[config.mk]
export PLATFORM = ihp-sg13g2
export DESIGN_NAME = gray_codec_pipe
export DESIGN_NICKNAME = d
export VERILOG_FILES = /design/src/rtl/gray_pkg.sv /design/src/rtl/gray_pipe_stage.sv /design/src/rtl/gray_codec_pipe.sv
export SDC_FILE = /design/constraint.sdc
export NUM_CORES = 1
export LEC_CHECK = 0
export BUFFER_PORTS_ARGS = -buffer_cell sg13g2_buf_2
export CAP_MARGIN = 20
export CORE_ASPECT_RATIO = 0.8
export CORE_MARGIN = 24
export CORE_UTILIZATION = 55
export CTS_CLUSTER_SIZE = 6
export DETAILED_ROUTE_END_ITERATION = 8
export GPL_ROUTABILITY_DRIVEN = 0
export HOLD_SLACK_MARGIN = 0.06
export PLACE_DENSITY_LB_ADDON = 0.08
export RECOVER_POWER = 25
export SYNTH_ARGS = -nofsm -noshare
export SYNTH_HDL_FRONTEND = slang
export SYNTH_SLANG_ARGS = --single-unit
[constraint.sdc]
create_clock -name clk -period 3 [get_ports clk]
set_input_delay 0.6 -clock clk [delete_from_list [all_inputs] [get_ports clk]]
set_output_delay 0.6 -clock clk [all_outputs]
set_load 0.005 [all_outputs]
[src/rtl/gray_pkg.sv]
// Shared Gray-code helpers. Functions work on 32-bit words; callers zero-extend
// narrower words and truncate the result back to their own width.
package gray_pkg;

  localparam logic MODE_B2G = 1'b0;
  localparam logic MODE_G2B = 1'b1;

  function automatic logic [31:0] bin2gray(input logic [31:0] b);
    return b ^ (b >> 1);
  endfunction

  // Zero upper bits decode to zero, so lower bits stay correct after zero-extension.
  function automatic logic [31:0] gray2bin(input logic [31:0] g);
    logic [31:0] b;
    b[31] = g[31];
    for (int i = 30; i >= 0; i--) begin
      b[i] = b[i+1] ^ g[i];
    end
    return b;
  endfunction

  // More than one set bit in the difference means the words are not Gray-adjacent.
  function automatic logic hamming_gt1(input logic [31:0] a, input logic [31:0] b);
    logic [31:0] x;
    x = a ^ b;
    return (x & (x - 32'd1)) != 32'd0;
  endfunction

endpackage

[src/rtl/gray_pipe_stage.sv]
// Valid/ready register slice: captures a beat when enabled, holds it otherwise.
module gray_pipe_stage #(
  parameter int W = 8
) (
  input  logic         clk,
  input  logic         rst_n,
  input  logic         en,
  input  logic         d_valid,
  input  logic [W-1:0] d,
  output logic         q_valid,
  output logic [W-1:0] q
);

  always_ff @(posedge clk) begin
    if (!rst_n) begin
      q_valid <= 1'b0;
      q       <= '0;
    end else if (en) begin
      q_valid <= d_valid;
      if (d_valid) q <= d;
    end
  end

endmodule

[src/rtl/gray_codec_pipe.sv]
// Two-stage Gray encoder/decoder with valid/ready flow control and a
// Gray-adjacency check against the last accepted mode-1 word.
module gray_codec_pipe
  import gray_pkg::*;
#(
  parameter int WIDTH = 8
) (
  input  logic             clk,
  input  logic             rst_n,
  input  logic             in_valid,
  output logic             in_ready,
  input  logic [WIDTH-1:0] in_data,
  input  logic             in_mode,
  output logic             out_valid,
  input  logic             out_ready,
  output logic [WIDTH-1:0] out_data,
  output logic             out_mode,
  output logic             out_adj_err
);

  logic             s1_valid, s2_valid;
  logic [WIDTH+1:0] s1_d, s1_q, s2_d, s2_q;
  logic             s2_adv, accept, adj;
  logic [WIDTH-1:0] hist, s1_word, conv;
  logic             hist_valid, s1_mode;

  assign s2_adv   = !s2_valid || out_ready;
  assign in_ready = !s1_valid || s2_adv;
  assign accept   = in_valid && in_ready;

  always_ff @(posedge clk) begin
    if (!rst_n) begin
      hist       <= '0;
      hist_valid <= 1'b0;
    end else if (accept && in_mode == MODE_G2B) begin
      hist       <= in_data;
      hist_valid <= 1'b1;
    end
  end

  // Adjacency is judged against history as it stood before this beat.
  assign adj  = (in_mode == MODE_G2B) && hist_valid &&
                hamming_gt1(32'(in_data), 32'(hist));
  assign s1_d = {in_data, in_mode, adj};

  gray_pipe_stage #(.W(WIDTH + 2)) u_s1 (
    .clk     (clk),
    .rst_n   (rst_n),
    .en      (in_ready),
    .d_valid (in_valid),
    .d       (s1_d),
    .q_valid (s1_valid),
    .q       (s1_q)
  );

  assign s1_word = s1_q[WIDTH+1:2];
  assign s1_mode = s1_q[1];
  assign conv    = WIDTH'((s1_mode == MODE_G2B) ? gray2bin(32'(s1_word))
                                                : bin2gray(32'(s1_word)));
  assign s2_d    = {conv, s1_q[1:0]};

  gray_pipe_stage #(.W(WIDTH + 2)) u_s2 (
    .clk     (clk),
    .rst_n   (rst_n),
    .en      (s2_adv),
    .d_valid (s1_valid),
    .d       (s2_d),
    .q_valid (s2_valid),
    .q       (s2_q)
  );

  assign out_valid   = s2_valid;
  assign out_data    = s2_q[WIDTH+1:2];
  assign out_mode    = s2_q[1];
  assign out_adj_err = s2_q[0];

endmodule

After elaboration in Yosys (flattened, before gate mapping). Index checks and enable logic that the tools add are counted.

$add $sub $neg: 1. Muxes and demuxes: 1. Bitwise logic cells: 10. Reduce and logical (&&, ||, !) cells: 11.

Operators with widths (count): $and A8 B32 Y32 (1); $reduce_bool A32 Y1 (1); $sub A8 B1 Y9 const B (1); $mux W8 (1); $xor A8 B7 Y8 (1); $xor A8 B8 Y8 (1); $xor A1 B1 Y1 (7); $logic_and A1 B1 Y1 (4); $reduce_and A2 Y1 (2); $logic_not A1 Y1 (2); $logic_or A1 B1 Y1 (2).

Flip-flop bits (word level): 31. Input bits: 13. Output and inout port bits: 12.

Depth between registers and ports, before layout. Gate-level depths: netlist (run 1).

Depth after elaboration: 8. Depth in mapped cells: 6.

Modules after synthesis. A second synthesis (run 1) with hierarchy kept.

Cell total of the unflattened synthesis: 179. Area, all modules: 3189.7 um2.

Modules (own cells, without submodules): gray_pipe_stage (instances 2, cells an instance 50, area an instance 956.2 um2, seq. area each 538.9 um2); gray_codec_pipe (instances 1, cells an instance 79, area an instance 1277.3 um2, seq. area each 440.9 um2).

Worst setup path after synthesis (run 1). No wires, ideal clock.

Kind: input-to-reg. Start point: input port in_data[2]. End point: register u_s1.q[0]. Arrival time: 1.257 ns. Slack: 1.611 ns. Stages: 5. Cell sequence: xor2_1 -> nor4_1 -> a22oi_1 -> nor4_1 -> a221oi_1.

Word-level cells in the longest chain between the ends: 5.

Ends and longest elaborated chain: from (decl) (RTL line gray_codec_pipe.sv:12) `input logic [WIDTH-1:0] in_data,`; $xor A8 B8 Y8 (*) (RTL line gray_pkg.sv:25) `x = a ^ b;`; $sub A8 B1 Y9 (RTL line gray_pkg.sv:26) `return (x & (x - 32'd1)) != 32'd0;`; $and A8 B32 Y32 (*) (RTL line gray_pkg.sv:26); $reduce_bool A32 Y1 (*) (RTL line gray_pkg.sv:26); $logic_and A1 B1 Y1 (*) (RTL line gray_codec_pipe.sv:42) `assign adj = (in_mode == MODE_G2B) && hist_valid &&`; to (signal assigned) (RTL line gray_pipe_stage.sv:17) `q <= '0;`; to (signal assigned) (RTL line gray_pipe_stage.sv:20) `if (d_valid) q <= d;`; to (decl) (RTL line gray_pipe_stage.sv:11) `output logic [W-1:0] q`.

Every way passes the cells marked *; elsewhere a longest branch is shown, timed or not. A chain may end at the register's enable or synchronous reset.

Worst setup path after layout (run 1).
Start point: input port out_ready. End point: output port in_ready.

Word-level cells in the longest chain between the ends: 2.

Ends and longest elaborated chain: from (decl) (RTL line gray_codec_pipe.sv:15) `input logic out_ready,`; $logic_or A1 B1 Y1 (RTL line gray_codec_pipe.sv:27) `assign s2_adv = !s2_valid || out_ready;`; $logic_or A1 B1 Y1 (RTL line gray_codec_pipe.sv:28) `assign in_ready = !s1_valid || s2_adv;`; to (decl) (RTL line gray_codec_pipe.sv:11) `output logic in_ready,`.

No other way between the ends.

==> impl_metrics.yaml, run 1 <==
global_route:
  grt_max_degree: 9
  grt_remaining_overflow: 0
  global_route_wire_length_before_repair_um: 8400
  global_route.usage.total_pct: 5.08
  antenna_found_initial: 0
  number_of_global_route_vias_before_repair: 1456
critical_path:
  setup.worst_path.class: "in -> out"
  cp_num_cells: 3
  critical-path-max-stage-delay_ps: 180
  critPathSlowestCell: "nand3b_1"
  cp_data_required_time_ps: 2400
  largest_delay_contributor_family_on_the_critical_path: "buffers and inverters"
  cp-start-kind: "input port"
  end_kind: "output port"
  cp.buffers_inverters: 2
  timing.rr.start: "u_s1.q[8]$_SDFFE_PN0P_"
  cp-endpoint: "in_ready"
  r2r_cell_count: 5
  worst-path-max-fanout: 4
  worst_path_cell_trace: "buf_1, nand3b_1, buf_2"
  critical_path_arrival_ps: 970
  r2r_slack_ps: 1810
  crit_start: "out_ready"
  critical_path.reg2reg.endpoint: "u_s2.q[2]$_SDFFE_PN0P_"
sta:
  hold_viol_final: 0
  grt_setup_unrepaired: "no"
  report.final.slew_viol_count: 0
  drv_fanout: 0
  share_of_the_cycle_needed_by_the_critical_path_after_routing_pct: 52.5
  slew_at_the_pin_closest_to_its_max_slew_limit_ps: 232
  max_freq_ghz: 0.635
  final.min_clock_period_ps: 1570
  final-setup-viol-count: 0
  timing.clock.skew_ps: 4.61
  max-slew-margin-rel_pct: 90.7
  totalNegativeSetupSlack_ps: 0
layout:
  nNetsFinal: 269
  antenna_cells_inserted: 0
  highest_count_cells_in_the_layout_ignoring_fill_and_taps: "nand2_1 (45), dfrbpq_1 (31), tiehi (31)"
  drive_gt1_share_pct: 10.2
  area.growth.synth_to_final_pct: 19.2
  nFillCells: 262
  final_common_cell: "nand2_1"
yosys:
  yosys_warning_total: 1
  netlist_instances: 188
  synth_seq_cells: 31
  synth-seq-area-share_pct: 51.1
  avgSynthCellArea_um2: 15.8
  post_synth_num_cell_types: 27
  mappedNetlistArea_mm2: 0.00297
die:
  initial_utilization_pct: 59.9
  number_of_core_rows: 16
  placeableCoreArea_mm2: 0.00496
  die_area_mm2: 0.0148
  chipWidth_um: 130
  die_height_um: 114
  top_level_ports: 25
  tapCellCount: 0
clocking:
  cts-buffers-inserted: 9
  cts.reportedPaths.clkPinSlew_ps: 30
  cts.htree.levels: 3
  post_cts.repair.setup_buffers: 0
  cts_hold_buffers: 0
  cts_repair_resize_count: 0
  clock_sinks: 31
  buffer_type_at_the_clock_tree_root: "buf_4"
  latest_clock_arrival_within_the_worst_skew_pair_ps: 220
  clockBufferDepth: 2
  clock_tree_from_tritoncts: "done"
power:
  comb_power_share_pct: 9.6
  vdd.ir_drop.worst_uv: 2140
  p_int_uw: 727
  seq_power_share_pct: 67.4
  power.net_switching_uw: 151
  powerDensity_mw_per_mm2: 248
  switching_share_pct: 17.2
  share_clk_of_total_power_pct: 23.1
  power.leakage_nw: 98.9
  fin_total_pwr_uw: 878
routing:
  metal3_wirelength_um: 2230
  drtAntennaViolNets: 0
  drt-total-wl_um: 5130
  detail_route.iter0.violations: 43
  wire_per_inst_um: 20.1
  firstDrtPassIters: 4
  dr_wl_metal4_um: 55
  drc: 0
  drt_via_density: 5.36
  wl_metal2_um: 2840
  detailed_route_via_count: 1367
placed_design:
  estimated_wirelength_of_the_detail_placed_design_um: 4170
  input_output_buffers: 24
worst_hold_path:
  hold_path.class: "reg -> reg"
status:
  run_status: "finished, final reports clean"
flow_run:
  max_cap_viol_count: 0
## cell type report
type	instances	area, µm²	area share (%)
clock buffer	9	131	3.69
sequential	31	1520	42.9
tie	31	225	6.35
multi-input combinational	140	1330	37.6
inverter	6	32.7	0.922
clock inverter	1	5.44	0.154
timing repair buffer	37	298	8.40
## power groups by stage
stage	Combinational [mW]	Sequential (mW)	Clock, mW
finish	0.0840	0.591	0.202
global route	0.0940	0.593	0.226
global placement	0.0806	0.597	0
detailed placement	0.0835	0.597	0
CTS	0.0842	0.591	0.209
floorplan	0.0584	0.595	0
## routing by layer
| layer | up-vias | global-route usage (%) | share of wire (%) |
|---|---|---|---|
| Metal1 | 758 | - | - |
| Metal2 | 596 | 12.9 | 55 |
| Metal3 | 13 | 8.06 | 44 |
| Metal4 | 0 | 0 | 1.1 |
| Metal5 | - | 0 | 0 |
## Yosys cell counts (all sizes together)
master,number,area share (%)
nor3,2,0.61
nand2,46,11
or2,1,0.31
xor2,11,5.4
or3,1,0.43
xnor2,9,4.4
tiehi,1,0.24
dfrbpq,31,51
a21oi,29,8.8
and2,3,0.92
inv,6,1.1
a221oi,1,0.49
nand4,2,0.73
nand2b,3,0.92
and3,1,0.43
a22oi,1,0.36
buf,10,2.7
a21o,1,0.43
nand3b,2,0.85
mux2,1,0.61
nor4,2,0.73
nor2,4,0.98
nand3,16,4.9
o21ai,4,1.2
## state kept, by name (all words and copies together), names as in the netlist
signal and flops:
hist_valid 1, u_s1.q_valid 1, u_s2.q 10, u_s1.q 10, u_s2.q_valid 1, hist 8
## cells by family after synthesis
| logic type | count (synthesis) | synth area share (%) |
|---|---|---|
| AO/OA/AOI/OAI | 36 | 11.3 |
| XOR/XNOR | 20 | 9.76 |
| buffers and inverters | 16 | 3.84 |
| multiplexers | 1 | 0.610 |
| flip-flops | 31 | 51.1 |
| other | 1 | 0.244 |
| AND/OR/NAND/NOR | 83 | 23.1 |
## metrics by stage
step	setup slack (ps)	instances	hold slack, ps	util, %	instance area (µm²)
final	1430	255	295	71.4	3540
after global routing	1390	255	321	71.4	3540
after CTS	1420	255	297	71.7	3560
after detailed placement	1430	245	287	68.9	3420
after global placement	1470	245	280	68.9	3420
after floorplan	1610	218	270	-	3190
## worst min path at each step
| stage | start | end | slack (ps) | cells past startpoint |
|---|---|---|---|---|
| 5_1_grt | u_s2.q[0]$_SDFFE_PN0P_ | u_s2.q[0]$_SDFFE_PN0P_ | 320 | 2 |
| 4_1_cts | u_s2.q[4]$_SDFFE_PN0P_ | u_s2.q[4]$_SDFFE_PN0P_ | 300 | 2 |
| 3_3_place_gp | u_s2.q[4]$_SDFFE_PN0P_ | u_s2.q[4]$_SDFFE_PN0P_ | 280 | 2 |
| 2_1_floorplan | hist_valid$_SDFFE_PN0P_ | hist_valid$_SDFFE_PN0P_ | 270 | 2 |
| 3_5_place_dp | u_s2.q[4]$_SDFFE_PN0P_ | u_s2.q[4]$_SDFFE_PN0P_ | 290 | 2 |
| 6_report | u_s2.q[4]$_SDFFE_PN0P_ | u_s2.q[4]$_SDFFE_PN0P_ | 290 | 2 |
## worst min-delay path, delay by kind of cell (launching register included)
kind,cells,cell delay (ps)
simple gates,1,40
flops,1,180
compound gates,1,40
No activity file was read; power rests on OpenSTA's default activity.
==> run 2: changes to the inputs <==
--- a/config.mk
+++ b/config.mk
@@ -9,7 +9,7 @@
 export CAP_MARGIN = 20
 export CORE_ASPECT_RATIO = 0.8
 export CORE_MARGIN = 24
-export CORE_UTILIZATION = 55
+export CORE_UTILIZATION = 51
 export CTS_CLUSTER_SIZE = 6
 export DETAILED_ROUTE_END_ITERATION = 8
 export GPL_ROUTABILITY_DRIVEN = 0
==> constraint.sdc (replaced) <==
create_clock -name clk -period 1.4 [get_ports clk]
set_input_delay 0.28 -clock clk [delete_from_list [all_inputs] [get_ports clk]]
set_output_delay 0.28 -clock clk [all_outputs]
set_load 0.005 [all_outputs]
==> run 2 against run 1 <==
Register-to-register slack lost 1600 ps. Worst hold slack got worse by 60 ps. Non-clock buffer count rose by 1. Final area up 0.20%. Cell count is 0.39% higher. Worst setup slack got worse by 1200 ps. Clock skew up 0.59 ps. Largest cell class unchanged.
==> impl_metrics.yaml, run 2 (synthesis results as in run 1) <==
status:
  run_status: "finished, final reports clean"
power:
  comb_power_share_pct: 9.5
  power.leakage_nw: 131
  share_clk_of_total_power_pct: 23.6
  powerDensity_mw_per_mm2: 533
  fin_total_pwr_mw: 1.89
  p_int_mw: 1.56
  switching_share_pct: 17.7
  seq_power_share_pct: 66.9
  vdd.ir_drop.worst_uv: 2950
  power.net_switching_uw: 336
layout:
  final_common_cell: "nand2_1"
  antenna_cells_inserted: 0
  biggestRegsByFlops: "u_s1.q x10, u_s2.q x10, hist x8"
  area.growth.synth_to_final_pct: 19.4
  final_core_utilization_pct: 65.0
  nNetsFinal: 270
  finish.instance_area_mm2: 0.00355
  sequential_cell_area_in_the_final_layout_mm2: 0.00152
  multiInputGateArea_mm2: 0.00133
  nFillCells: 293
  highest_count_cells_in_the_layout_ignoring_fill_and_taps: "nand2_1 (45), dfrbpq_1 (31), tiehi (31)"
  drive_gt1_share_pct: 10.2
  layout.cells.non_filler: 256
global_route:
  global_route_wire_length_before_repair_um: 8680
  antenna_found_initial: 0
  global_route.usage.total_pct: 4.98
  grt_remaining_overflow: 0
  number_of_global_route_vias_before_repair: 1412
  grt_max_degree: 9
clocking:
  cts.htree.levels: 3
  post_cts.repair.setup_buffers: 0
  clock_tree_from_tritoncts: "done"
  latest_clock_arrival_within_the_worst_skew_pair_ps: 230
  cts-buffers-inserted: 9
  cts_repair_resize_count: 0
  cts.reportedPaths.clkPinSlew_ps: 40
  cts_hold_buffers: 0
  clockBufferDepth: 2
  clock_sinks: 31
  buffer_type_at_the_clock_tree_root: "buf_4"
sta:
  max-slew-margin-rel_pct: 91.3
  share_of_the_cycle_needed_by_the_critical_path_after_routing_pct: 82.0
  drv_fanout: 0
  hold_viol_final: 0
  totalNegativeSetupSlack_ps: 0
  layout_setup_ws_ps: 252
  report.final.slew_viol_count: 0
  hold-worst-slack_ps: 234
  final-setup-viol-count: 0
  final.min_clock_period_ps: 1150
  max_freq_ghz: 0.871
  grt_setup_unrepaired: "no"
  slew_at_the_pin_closest_to_its_max_slew_limit_ps: 219
  timing.clock.skew_ps: 5.20
critical_path:
  cp.buffers_inverters: 0
  critical_path.reg2reg.endpoint: "u_s2.q[2]$_SDFFE_PN0P_"
  end_kind: "register"
  largest_delay_contributor_family_on_the_critical_path: "XOR/XNOR gates"
  worst-path-max-fanout: 4
  critical-path-max-stage-delay_ps: 250
  r2r_cell_count: 5
  critical_path.most_common_cell: "xor2_1"
  critical_path_arrival_ps: 1260
  worst_path_cell_trace: "xor2_1, xor2_1, xor2_1, a21o_1, nand3_1"
  r2r_slack_ps: 250
  cp-start-kind: "register"
  setup.worst_path.class: "reg -> reg"
  timing.rr.start: "u_s1.q[9]$_SDFFE_PN0P_"
  critPathSlowestCell: "xor2_1"
  cp_data_required_time_ps: 1510
die:
  initial_utilization_pct: 54.5
  placeableCoreArea_mm2: 0.00546
  number_of_core_rows: 17
  top_level_ports: 25
  tapCellCount: 0
  chipWidth_um: 133
  die_height_um: 116
  die_area_mm2: 0.0155
placed_design:
  placed_area_mm2: 0.00343
  input_output_buffers: 24
  placement.setup.worst_slack_ps: 130
  estimated_wirelength_of_the_detail_placed_design_um: 4140
  numPlacedInstances: 246
routing:
  wire_per_inst_um: 20.3
  detail_route.iter0.violations: 54
  drc: 0
  detailed_route_via_count: 1390
  drt_via_density: 5.43
  drtAntennaViolNets: 0
  firstDrtPassIters: 4
  drt-total-wl_um: 5180
worst_hold_path:
  timing.hold.worst_endpoint: "u_s1.q_valid$_SDFFE_PN0P_"
  worst_hold_start: "in_valid"
  hold_path.class: "in -> reg"
  whs_path_depth: 3
flow_run:
  max_cap_viol_count: 0
[run 2: cell count changes in the layout (fill, tap and decap cells not counted)]
cell,delta
buf_1,+1
[run 2: metal layers]
layer	GRT usage (%)	routed length [µm]	up-vias
Metal1	-	-	760
Metal2	12.1	2800	605
Metal3	8.18	2310	23
Metal4	0	72	2
Metal5	0	5	-
[run 2: worst register-to-register path, stage by stage (launching register included)]
cell      delay, ps
dfrbpq_1        220
xor2_1          190
xor2_1          250
xor2_1          190
a21o_1          130
nand3_1          60
[run 2: area by class of cell]
class                   instances  area share (%)
tie cells                      31            6.34
repair buffers                 38            8.58
clock inverters                 1           0.153
multi-input cells             140            37.6
flip-flops and latches         31            42.8
inverters                       6           0.920
clock buffers                   9            3.68
[run 2: how the worst max path moves through the flow]
stage / cells after the start / from / to / slack, ps
6_report: 5 / u_s1.q[9]$_SDFFE_PN0P_ / u_s2.q[2]$_SDFFE_PN0P_ / 250
5_1_grt: 5 / u_s1.q[9]$_SDFFE_PN0P_ / u_s2.q[2]$_SDFFE_PN0P_ / 120
4_1_cts: 5 / u_s1.q[9]$_SDFFE_PN0P_ / u_s2.q[2]$_SDFFE_PN0P_ / 250
3_5_place_dp: 6 / in_data[2] / u_s1.q[0]$_SDFFE_PN0P_ / 130
3_3_place_gp: 6 / in_data[2] / u_s1.q[0]$_SDFFE_PN0P_ / 210
2_1_floorplan: 5 / in_data[2] / u_s1.q[0]$_SDFFE_PN0P_ / 330
[run 2: power groups by stage]
stage          registers (mW)  clock network, mW  logic [mW]
2_1_floorplan            1.27                  0       0.125
3_3_place_gp             1.28                  0       0.173
3_5_place_dp             1.28                  0       0.180
4_1_cts                  1.27              0.454       0.181
5_1_grt                  1.27              0.493       0.205
6_report                 1.27              0.446       0.180
==> run 3: changes to the inputs <==
--- a/config.mk
+++ b/config.mk
@@ -9,7 +9,7 @@
 export CAP_MARGIN = 20
 export CORE_ASPECT_RATIO = 0.8
 export CORE_MARGIN = 24
-export CORE_UTILIZATION = 51
+export CORE_UTILIZATION = 55
 export CTS_CLUSTER_SIZE = 6
 export DETAILED_ROUTE_END_ITERATION = 8
 export GPL_ROUTABILITY_DRIVEN = 0
==> constraint.sdc (replaced) <==
create_clock -name clk -period 1.2 [get_ports clk]
set_input_delay 0.24 -clock clk [delete_from_list [all_inputs] [get_ports clk]]
set_output_delay 0.24 -clock clk [all_outputs]
set_load 0.005 [all_outputs]
==> run 3 against run 2 <==
Sequential power increased by 17%. Global-route usage grew 0.22 points. Clock power rose by 15%. Fmax grew 1.6%. First-iteration DRC count rose by 35%. Clock-buffer cell count unchanged. Cell count rose by 2.0%. Worst hold slack worse by 24 ps. Critical path type unchanged. Highest routed layer is now Metal4.
==> impl_metrics.yaml, run 3 (synthesis results as in run 1) <==
global_route:
  gr-max-usage-layer: "Metal2"
  global_route_wire_length_before_repair_um: 8430
  antenna_found_initial: 0
  global_route.usage.total_pct: 5.19
  number_of_global_route_vias_before_repair: 1448
  groute.layer.metal2.usage_pct: 13.2
  globalRoutemetal3Util_pct: 8.25
  grt_remaining_overflow: 0
  metal4_usage_pct: 0
  grt_max_degree: 9
routing:
  drt_via_density: 5.24
  detailed_route_via_count: 1367
  wire_per_inst_um: 19.4
  detail_route.iter0.violations: 73
  drc: 0
  firstDrtPassIters: 4
  drtAntennaViolNets: 0
  drt-total-wl_um: 5060
critical_path:
  critical-path-max-stage-delay_ps: 240
  r2r_cell_count: 5
  critPathSlowestCell: "nor4_1"
  end_kind: "register"
  worst-path-max-fanout: 4
  cp_data_required_time_ps: 1290
  setup.worst_path.class: "reg -> reg"
  cp-start-kind: "register"
  worst_path_cell_trace: "xor2_1, nor4_1, a22oi_1, nor4_1, a221oi_1"
  critical_path.most_common_cell: "nor4_1"
  critical_path_arrival_ps: 1220
status:
  run_status: "finished, final reports clean"
placed_design:
  numPlacedInstances: 249
  placement.setup.worst_slack_ps: -6.47
  placed_area_mm2: 0.00345
  estimated_wirelength_of_the_detail_placed_design_um: 4150
  input_output_buffers: 24
die:
  initial_utilization_pct: 59.9
  chipWidth_um: 130
  die_area_mm2: 0.0148
  die_height_um: 114
  number_of_core_rows: 16
  placeableCoreArea_mm2: 0.00496
  tapCellCount: 0
  top_level_ports: 25
sta:
  layout_setup_ws_ps: 70.5
  hold_viol_final: 0
  max-slew-margin-rel_pct: 91.0
  grt_setup_unrepaired: "no"
  totalNegativeSetupSlack_ps: 0
  report.final.slew_viol_count: 0
  hold-worst-slack_ps: 211
  max_freq_ghz: 0.885
  final.min_clock_period_ps: 1130
  final-setup-viol-count: 0
  slew_at_the_pin_closest_to_its_max_slew_limit_ps: 225
  share_of_the_cycle_needed_by_the_critical_path_after_routing_pct: 94.1
  drv_fanout: 0
  timing.clock.skew_ps: 3.15
power:
  share_clk_of_total_power_pct: 23.2
  powerDensity_mw_per_mm2: 614
  fin_total_pwr_mw: 2.21
  vdd.ir_drop.worst_uv: 6670
  seq_power_share_pct: 67.0
  p_int_mw: 1.82
  power.leakage_nw: 99.0
  comb_power_share_pct: 9.8
  power.net_switching_uw: 384
  switching_share_pct: 17.4
layout:
  highest_count_cells_in_the_layout_ignoring_fill_and_taps: "nand2_1 (45), tiehi (31), dfrbpq_1 (30)"
  drive_gt1_share_pct: 11.1
  nFillCells: 251
  biggestRegsByFlops: "u_s1.q x10, u_s2.q x10, hist x8"
  finish.instance_area_mm2: 0.00359
  layout.cells.non_filler: 261
  final_core_utilization_pct: 72.4
  antenna_cells_inserted: 0
  final_common_cell: "nand2_1"
  area.growth.synth_to_final_pct: 20.8
  nNetsFinal: 275
flow_run:
  max_cap_viol_count: 0
clocking:
  cts.reportedPaths.clkPinSlew_ps: 40
  cts.htree.levels: 3
  clock_sinks: 31
  clock_tree_from_tritoncts: "done"
  buffer_type_at_the_clock_tree_root: "buf_4"
  latest_clock_arrival_within_the_worst_skew_pair_ps: 220
  cts-buffers-inserted: 9
  clockBufferDepth: 2
worst_hold_path:
  whs_path_depth: 3
  hold_path.class: "in -> reg"
==> run 3: power groups by stage <==
stage,sequential (mW),combinational [mW],clock [mW]
6_report,1.48,0.216,0.513
5_1_grt,1.48,0.246,0.578
4_1_cts,1.48,0.213,0.530
3_5_place_dp,1.49,0.212,0
3_3_place_gp,1.49,0.204,0
2_1_floorplan,1.49,0.146,0
==> run 3: layer usage <==
metal | part of all wire [%] | wire, µm
Metal2 | 55 | 2760
Metal3 | 44 | 2230
Metal4 | 1.3 | 68
Metal5 | 0 | 0
==> run 3: worst paths after layout <==
path	from	endpoint	slack [ps]
hold reg to reg	u_s2.q[4]$_SDFFE_PN0P_	u_s2.q[4]$_SDFFE_PN0P_	290
setup / recovery	hist[1]$_SDFFE_PN0P_	u_s1.q[0]$_SDFFE_PN0P_	70
hold / removal	in_data[1]	u_s1.q[3]$_SDFFE_PN0P_	210
setup reg to reg	hist[1]$_SDFFE_PN0P_	u_s1.q[0]$_SDFFE_PN0P_	70
==> run 3: worst max-delay path, delay by kind of cell, from the launching register on <==
family / cells / cell delay [ps]
and+or+nand+nor: 2 / 420
AOI/OAI and AO/OA: 2 / 240
DFF: 1 / 190
xor gates and xnor gates: 1 / 140
==> run 3: final cells by class <==
class                      count  area, µm²  area share, %
tie                           31        225           6.26
sequential                    31       1520           42.3
clock inverter                 1       5.44          0.152
inverter                       6       32.7          0.909
timing repair buffer          43        345           9.60
clock buffer                   9        131           3.64
multi-input combinational    140       1330           37.1
==> run 3: timing repair <==
action	4_1_cts	5_1_grt
setup endpoints to repair	0	2
resized for setup	0	1
setup buffers	0	2
hold buffers	0	0
